**src/rtl/uart_rx_stream_pkg.sv**
```systemverilog
// Shared state encoding and divider helper for the UART receive stream front end.
package uart_rx_stream_pkg;

   typedef enum logic [2:0] {
      IDLE,
      START,
      DATA,
      STOP,
      WAIT_IDLE
   } uart_rx_state_e;

   localparam int UART_OVERSAMPLE = 16;

   // Clock cycles per oversample tick, rounded to nearest.
   function automatic int calc_div(input longint clk_freq, input longint baud, input longint os);
      longint den;
      den = baud * os;
      return int'((clk_freq + den / 2) / den);
   endfunction

endpackage

```
**src/rtl/byte_fifo.sv**
```systemverilog
// Synchronous FIFO; a push into a full FIFO is accepted only when a pop happens in the same cycle.
module byte_fifo #(
   parameter int WIDTH = 8,
   parameter int DEPTH = 16
) (
   input  logic                   clk,
   input  logic                   rst,
   input  logic                   push,
   input  logic [WIDTH-1:0]       wdata,
   input  logic                   pop,
   output logic [WIDTH-1:0]       rdata,
   output logic                   full,
   output logic                   empty,
   output logic [$clog2(DEPTH):0] level
);

   localparam int AW = $clog2(DEPTH);
   localparam logic [AW:0] FULL_LVL = (AW+1)'(DEPTH);

   logic [WIDTH-1:0] mem_q [DEPTH];
   logic [AW-1:0]    wr_ptr_q, wr_ptr_d;
   logic [AW-1:0]    rd_ptr_q, rd_ptr_d;
   logic [AW:0]      level_q, level_d;
   logic             push_ok, pop_ok;

   always_comb begin
      pop_ok   = pop && (level_q != '0);
      push_ok  = push && ((level_q != FULL_LVL) || pop_ok);
      wr_ptr_d = wr_ptr_q;
      rd_ptr_d = rd_ptr_q;
      level_d  = level_q;
      if (push_ok) wr_ptr_d = wr_ptr_q + AW'(1);
      if (pop_ok) rd_ptr_d = rd_ptr_q + AW'(1);
      if (push_ok && !pop_ok) level_d = level_q + (AW+1)'(1);
      else if (pop_ok && !push_ok) level_d = level_q - (AW+1)'(1);
   end

   always_ff @(posedge clk) begin
      if (!rst) begin
         wr_ptr_q <= '0;
         rd_ptr_q <= '0;
         level_q  <= '0;
      end else begin
         wr_ptr_q <= wr_ptr_d;
         rd_ptr_q <= rd_ptr_d;
         level_q  <= level_d;
      end
   end

   always_ff @(posedge clk) begin
      if (push_ok) mem_q[wr_ptr_q] <= wdata;
   end

   assign rdata = mem_q[rd_ptr_q];
   assign full  = (level_q == FULL_LVL);
   assign empty = (level_q == '0);
   assign level = level_q;

endmodule

```
**src/rtl/uart_rx_stream.sv**
```systemverilog
// 8N1 receiver feeding a byte FIFO, replayed to the parser as paced one-cycle strobes.
module uart_rx_stream
   import uart_rx_stream_pkg::*;
#(
   parameter int CLK_FREQ   = 100_000_000,
   parameter int BAUD       = 115200,
   parameter int OVERSAMPLE = UART_OVERSAMPLE,
   parameter int FIFO_DEPTH = 16,
   parameter int DRAIN_GAP  = 4
) (
   input  logic                          clk,
   input  logic                          rst,
   input  logic                          rxd,
   output logic [7:0]                    data,
   output logic                          dataReady,
   output logic                          overflow,
   output logic                          frameError,
   output logic [$clog2(FIFO_DEPTH):0]   fifoLevel
);

   localparam int DIV = calc_div(CLK_FREQ, BAUD, OVERSAMPLE);
   localparam int TW  = (DIV > 1) ? $clog2(DIV) : 1;
   localparam int OSW = $clog2(OVERSAMPLE);
   localparam int GW  = (DRAIN_GAP > 1) ? $clog2(DRAIN_GAP) : 1;
   localparam logic [TW-1:0]  TICK_LAST = TW'(DIV - 1);
   localparam logic [OSW-1:0] SUB_MID   = OSW'(OVERSAMPLE / 2 - 1);
   localparam logic [OSW-1:0] SUB_LAST  = OSW'(OVERSAMPLE - 1);
   localparam logic [GW-1:0]  GAP_LOAD  = GW'(DRAIN_GAP - 1);

   uart_rx_state_e state_q, state_d;
   logic           sync1_q, sync1_d, sync2_q, sync2_d;
   logic [TW-1:0]  tick_cnt_q, tick_cnt_d;
   logic [OSW-1:0] sub_q, sub_d;
   logic [2:0]     bit_q, bit_d;
   logic [7:0]     shift_q, shift_d;
   logic           frame_err_q, frame_err_d;
   logic           overflow_q, overflow_d;
   logic [GW-1:0]  gap_q, gap_d;
   logic [7:0]     data_q, data_d;
   logic           data_ready_q, data_ready_d;
   logic           rx_s, tick, push, pop;
   logic [7:0]     fifo_rdata;
   logic           fifo_full, fifo_empty;

   assign rx_s = sync2_q;
   assign tick = (tick_cnt_q == TICK_LAST);

   always_comb begin
      sync1_d     = rxd;
      sync2_d     = sync1_q;
      state_d     = state_q;
      sub_d       = sub_q;
      bit_d       = bit_q;
      shift_d     = shift_q;
      push        = 1'b0;
      frame_err_d = 1'b0;
      tick_cnt_d  = tick ? '0 : tick_cnt_q + TW'(1);
      unique case (state_q)
         IDLE: begin
            // Restart the tick phase so samples land relative to the start edge.
            if (!rx_s) begin
               state_d    = START;
               sub_d      = '0;
               tick_cnt_d = '0;
            end
         end
         START: begin
            if (tick) begin
               if (sub_q == SUB_MID) begin
                  sub_d   = '0;
                  bit_d   = '0;
                  state_d = rx_s ? IDLE : DATA;
               end else begin
                  sub_d = sub_q + OSW'(1);
               end
            end
         end
         DATA: begin
            if (tick) begin
               if (sub_q == SUB_LAST) begin
                  sub_d   = '0;
                  shift_d = {rx_s, shift_q[7:1]};
                  if (bit_q == 3'd7) state_d = STOP;
                  else bit_d = bit_q + 3'd1;
               end else begin
                  sub_d = sub_q + OSW'(1);
               end
            end
         end
         STOP: begin
            if (tick) begin
               if (sub_q == SUB_LAST) begin
                  sub_d = '0;
                  if (rx_s) begin
                     push    = 1'b1;
                     state_d = IDLE;
                  end else begin
                     frame_err_d = 1'b1;
                     state_d     = WAIT_IDLE;
                  end
               end else begin
                  sub_d = sub_q + OSW'(1);
               end
            end
         end
         WAIT_IDLE: begin
            if (rx_s) state_d = IDLE;
         end
         default: state_d = IDLE;
      endcase
   end

   // Drain pacing: the parser cannot stall, so pops are spaced by the gap counter.
   always_comb begin
      pop          = !fifo_empty && (gap_q == '0);
      overflow_d   = overflow_q || (push && fifo_full && !pop);
      data_ready_d = pop;
      data_d       = pop ? fifo_rdata : data_q;
      if (pop) gap_d = GAP_LOAD;
      else if (gap_q != '0) gap_d = gap_q - GW'(1);
      else gap_d = gap_q;
   end

   always_ff @(posedge clk) begin
      if (!rst) begin
         sync1_q      <= 1'b1;
         sync2_q      <= 1'b1;
         tick_cnt_q   <= '0;
         state_q      <= IDLE;
         sub_q        <= '0;
         bit_q        <= '0;
         frame_err_q  <= 1'b0;
         overflow_q   <= 1'b0;
         gap_q        <= '0;
         data_q       <= '0;
         data_ready_q <= 1'b0;
      end else begin
         sync1_q      <= sync1_d;
         sync2_q      <= sync2_d;
         tick_cnt_q   <= tick_cnt_d;
         state_q      <= state_d;
         sub_q        <= sub_d;
         bit_q        <= bit_d;
         frame_err_q  <= frame_err_d;
         overflow_q   <= overflow_d;
         gap_q        <= gap_d;
         data_q       <= data_d;
         data_ready_q <= data_ready_d;
      end
   end

   always_ff @(posedge clk) begin
      shift_q <= shift_d;
   end

   byte_fifo #(
      .WIDTH (8),
      .DEPTH (FIFO_DEPTH)
   ) u_fifo (
      .clk   (clk),
      .rst   (rst),
      .push  (push),
      .wdata (shift_q),
      .pop   (pop),
      .rdata (fifo_rdata),
      .full  (fifo_full),
      .empty (fifo_empty),
      .level (fifoLevel)
   );

   assign data       = data_q;
   assign dataReady  = data_ready_q;
   assign overflow   = overflow_q;
   assign frameError = frame_err_q;

endmodule

```
**config.mk**
```make
export PLATFORM = ihp-sg13g2
export DESIGN_NAME = uart_rx_stream
export DESIGN_NICKNAME = d
export VERILOG_FILES = /design/src/rtl/uart_rx_stream_pkg.sv /design/src/rtl/byte_fifo.sv /design/src/rtl/uart_rx_stream.sv
export SDC_FILE = /design/constraint.sdc
export NUM_CORES = 1
export LEC_CHECK = 0
export BUFFER_PORTS_ARGS = -buffer_cell sg13g2_buf_2
export CORE_ASPECT_RATIO = 0.5
export CORE_MARGIN = 20
export CORE_UTILIZATION = 29
export DETAILED_ROUTE_END_ITERATION = 10
export HOLD_SLACK_MARGIN = 0.03
export SLEW_MARGIN = 20
export SYNTH_ARGS = -nofsm -noshare
export SYNTH_HDL_FRONTEND = slang
export SYNTH_SLANG_ARGS = --single-unit
```
**constraint.sdc**
```tcl
create_clock -name clk -period 1.95 [get_ports clk]
set_input_delay 0.195 -clock clk [delete_from_list [all_inputs] [get_ports clk]]
set_output_delay 0.195 -clock clk [all_outputs]
set_load 0.03 [all_outputs]
```
==> flow_summary_export.csv <==
group,metric,value,unit
placed_design,dpl.hpwl,18300,µm
critical_path,startpoint_type,"register",
worst_hold_path,hold-path-cell-count,2,
synth,synth_mux_area_frac,0.240,
clock_network,clockBufferDepth,3,
status,failed_checks,"fanout limit",
synth,synthTopCellsByArea,"dfrbpq_1 (57%), mux2_1 (16%), mux4_1 (7.9%), nor2_1 (2.4%), buf_1 (2.1%)",
grt,grt_use_total,0.0445,
synth,synth_top_area_frac,0.568,
route,viasPerCell,5.88,
power_and_ir_drop,p_leak,2.18,µW
critical_path,cp-end-kind,"register",
grt,grt_antenna_before_repair,0,
die,initial_utilization,0.299,
route,ant_nets,0,
grt,grt_max_degree,17,
synth,yosysSeqAreaShare,0.568,
synth,synth.avg_cell_area,23.2,µm²
die,die_height,204,µm
timing,fmaxAchievable,571,MHz
route,drc,0,
critical_path,crit_type,"register to register",
route,drt_wl_total,25200,µm
die,taps,0,
clock_network,clockRootBuffer,"buf_16",
timing,period_needed,1.75,ns
die,ioPinCount,19,
synth,yosysWarnings,1,
synth,synth_common_cells,"dfrbpq_1 (180), mux2_1 (138), nor2_1 (52)",
route,wl_per_cell,27.5,µm
route,routed-wl-metal4,530,µm
synth,ys_ff_latch,180,
die,placementRows,42,
synth,yosysMostFrequentCell,"dfrbpq_1",
worst_hold_path,hp-class,"input port to register",
clock_network,cts_tree,"done",
timing,finalHoldViolCount,0,
status,status,"finished with violations",
clock_network,hold_buffers,0,
layout,stdcell_area,0.0191,mm²
layout,area_delta_synth_final,23.2,%
critical_path,startpoint,"sub_q[0]$_SDFFE_PN0P_",
route,route.metal3.wl,10800,µm
critical_path,critPathMaxFanout,6,
die,core-area,0.0519,mm²
timing,rsz0062_at_grt,"false",
route,firstDrtPassIters,5,
placed_design,place_congestion,0.453,
layout,multi_input_area,0.00601,mm²
grt,grt.overflow.total,0,
timing,whs,0.0738,ns
timing,worst_pin_slew,0.422,ns
critical_path,r2r-start,"sub_q[0]$_SDFFE_PN0P_",
critical_path,r2r_setup_slack,0.20,ns
clock_network,clkLatencyLatePin,0.29,ns
synth,yosys.area_share.simple,0.0881,
synth,syn-cell-area,0.0155,mm²
power_and_ir_drop,ir_drop,10.7,mV
synth,synth-main-ff-cell,"dfrbpq_1",
grt,grt_pass1_vias,5766,
synth,synth_compound_area_frac,0.0427,
clock_network,cts_inserted_buffers,49,
timing,slew_headroom,0.832,
synth,synth_comb_area_leader,"multiplexers",
synth,synthCells,670,
layout,diodes,0,
route,via_count,5382,
placed_design,port_buffers,18,
route,drt-initial-drc-count,282,
critical_path,arrival,1.92,ns
route,metal2Wirelength,13900,µm
synth,synthXorXnorAreaFrac,0.0150,
placed_design,dpl_cell_area,0.0168,mm²
critical_path,reg2reg_to,"u_fifo.mem_q[12][1]$_DFFE_PP_",
layout,seq_area,0.00882,mm²
timing,fin_crit_sh,0.898,
layout,nFillCells,3086,
critical_path,crit_end,"u_fifo.mem_q[12][1]$_DFFE_PP_",
timing,finalSetupViolCount,0,
critical_path,reg2reg_depth,7,
timing,clock_skew,0.0138,ns
synth,synth_cell_type_count,34,
power_and_ir_drop,p_per_area,593,mW/mm²
timing,drv_slew,0,
clock_network,clock-sinks,180,
clock_network,postCtsSetupRepairBufs,0,
grt,grt_pass1_wl,39500,µm
timing,fanout_violations,1,
critical_path,cp.required,2.12,ns
flow_run,maxCapViolations,0,
clock_network,htreeDepth,5,
layout,drive_gt1_frac,0.0993,
clock_network,clk_pin_slew_worst_paths,0.02,ns
layout,fin_nets,909,
die,fp.dieW,367,µm
synth,synth_top_area_cell,"dfrbpq_1",
timing,fin_setup_tns,0,ns
die,dieArea,0.0748,mm²
-- cell type report --
class | instances | area share
clock buffer | 49 | 0.116
inverter | 15 | 0.00427
clock inverter | 12 | 0.00341
multi-input combinational | 407 | 0.314
tie | 180 | 0.0683
timing repair buffer | 73 | 0.0328
sequential | 180 | 0.461
-- power breakdown --
group / internal [µW] / switching [µW]
clock: 3660 / 1390
combinational: 641 / 484
sequential: 5100 / 62.3
-- cell families (layout without fill, tap and decap cells) --
kind of cell / Yosys count / count (layout)
mux: 170 / 170
xor+xnor: 16 / 16
other cells: 1 / 180
compound gates: 67 / 67
flops: 180 / 180
simple gates: 154 / 154
buf+inv: 82 / 149
-- through the flow --
step	cells	power [µW]	util	worst slack [ns]
2_1_floorplan	849	6120	-	0.412
3_3_place_gp	855	6300	0.324	0.129
3_5_place_dp	855	6320	0.324	0.121
4_1_cts	916	11400	0.368	0.0971
5_1_grt	916	11600	0.369	0.0447
6_report	916	11300	0.369	0.200
-- critical path, cell delays in order (launching register included) --
cell      delay [ns]
dfrbpq_1        0.23
and3_1          0.18
nand4_1         0.25
nor4_2          0.25
nand3b_1        0.13
nor2_1          0.27
buf_8           0.17
mux2_1          0.16
-- registers in the layout, indices dropped and copies added, names as in the netlist --
name / cells
dataReady: 1
u_fifo.mem_q: 128
gap_q: 2
u_fifo.level: 5
bit_q: 3
sync1_q: 1
sub_q: 4
u_fifo.rd_ptr_q: 4
overflow: 1
frameError: 1
state_q: 3
data: 8
shift_q: 8
u_fifo.wr_ptr_q: 4
tick_cnt_q: 6
rx_s: 1
-- placed cells by master (no fill, tap or decap), types with 2 or more instances in the layout --
master and count:
a21oi_1 32, a221oi_1 2, and4_1 4, a22oi_1 21, a21o_1 2, nand2_1 25, nand3b_1 4, or2_1 7
tiehi 180, nor3_1 12, inv_1 27, buf_8 2, mux4_1 32, nor2_1 52, nor2b_1 2, xnor2_1 7
mux2_1 138, o21ai_1 10, nand2b_1 5, dfrbpq_1 180, and2_1 8, nor2b_2 3, nand3_1 12, buf_2 32
and3_1 3, nor4_2 3, buf_16 49, buf_1 38, nor4_1 2, xor2_1 9, nand4_1 9
-- per-layer routing --
metal / vias up / part of all wire / track usage
Metal4: 0 / 0.021 / 0
Metal1: 2865 / - / -
Metal2: 2421 / 0.55 / 0.113
Metal5: - / 0 / 0
Metal3: 96 / 0.43 / 0.0697
-- repair_timing --
item | 4_1_cts | 5_1_grt
endpoints found under the setup margin | 0 | 30
hold endpoints to repair | 0 | 0
gates resized for setup | 0 | 2
-- worst min-delay path by stage --
stage                       endpoint             startpoint
6_report          sync1_q$_SDFF_PN1_                    rxd
5_1_grt           sync1_q$_SDFF_PN1_                    rxd
4_1_cts           sync1_q$_SDFF_PN1_                    rxd
3_5_place_dp         rx_s$_SDFF_PN1_     sync1_q$_SDFF_PN1_
3_3_place_gp   gap_q[0]$_SDFFE_PN0P_  gap_q[0]$_SDFFE_PN0P_
2_1_floorplan        rx_s$_SDFF_PN1_     sync1_q$_SDFF_PN1_
No activity file was read; power rests on OpenSTA's default activity.
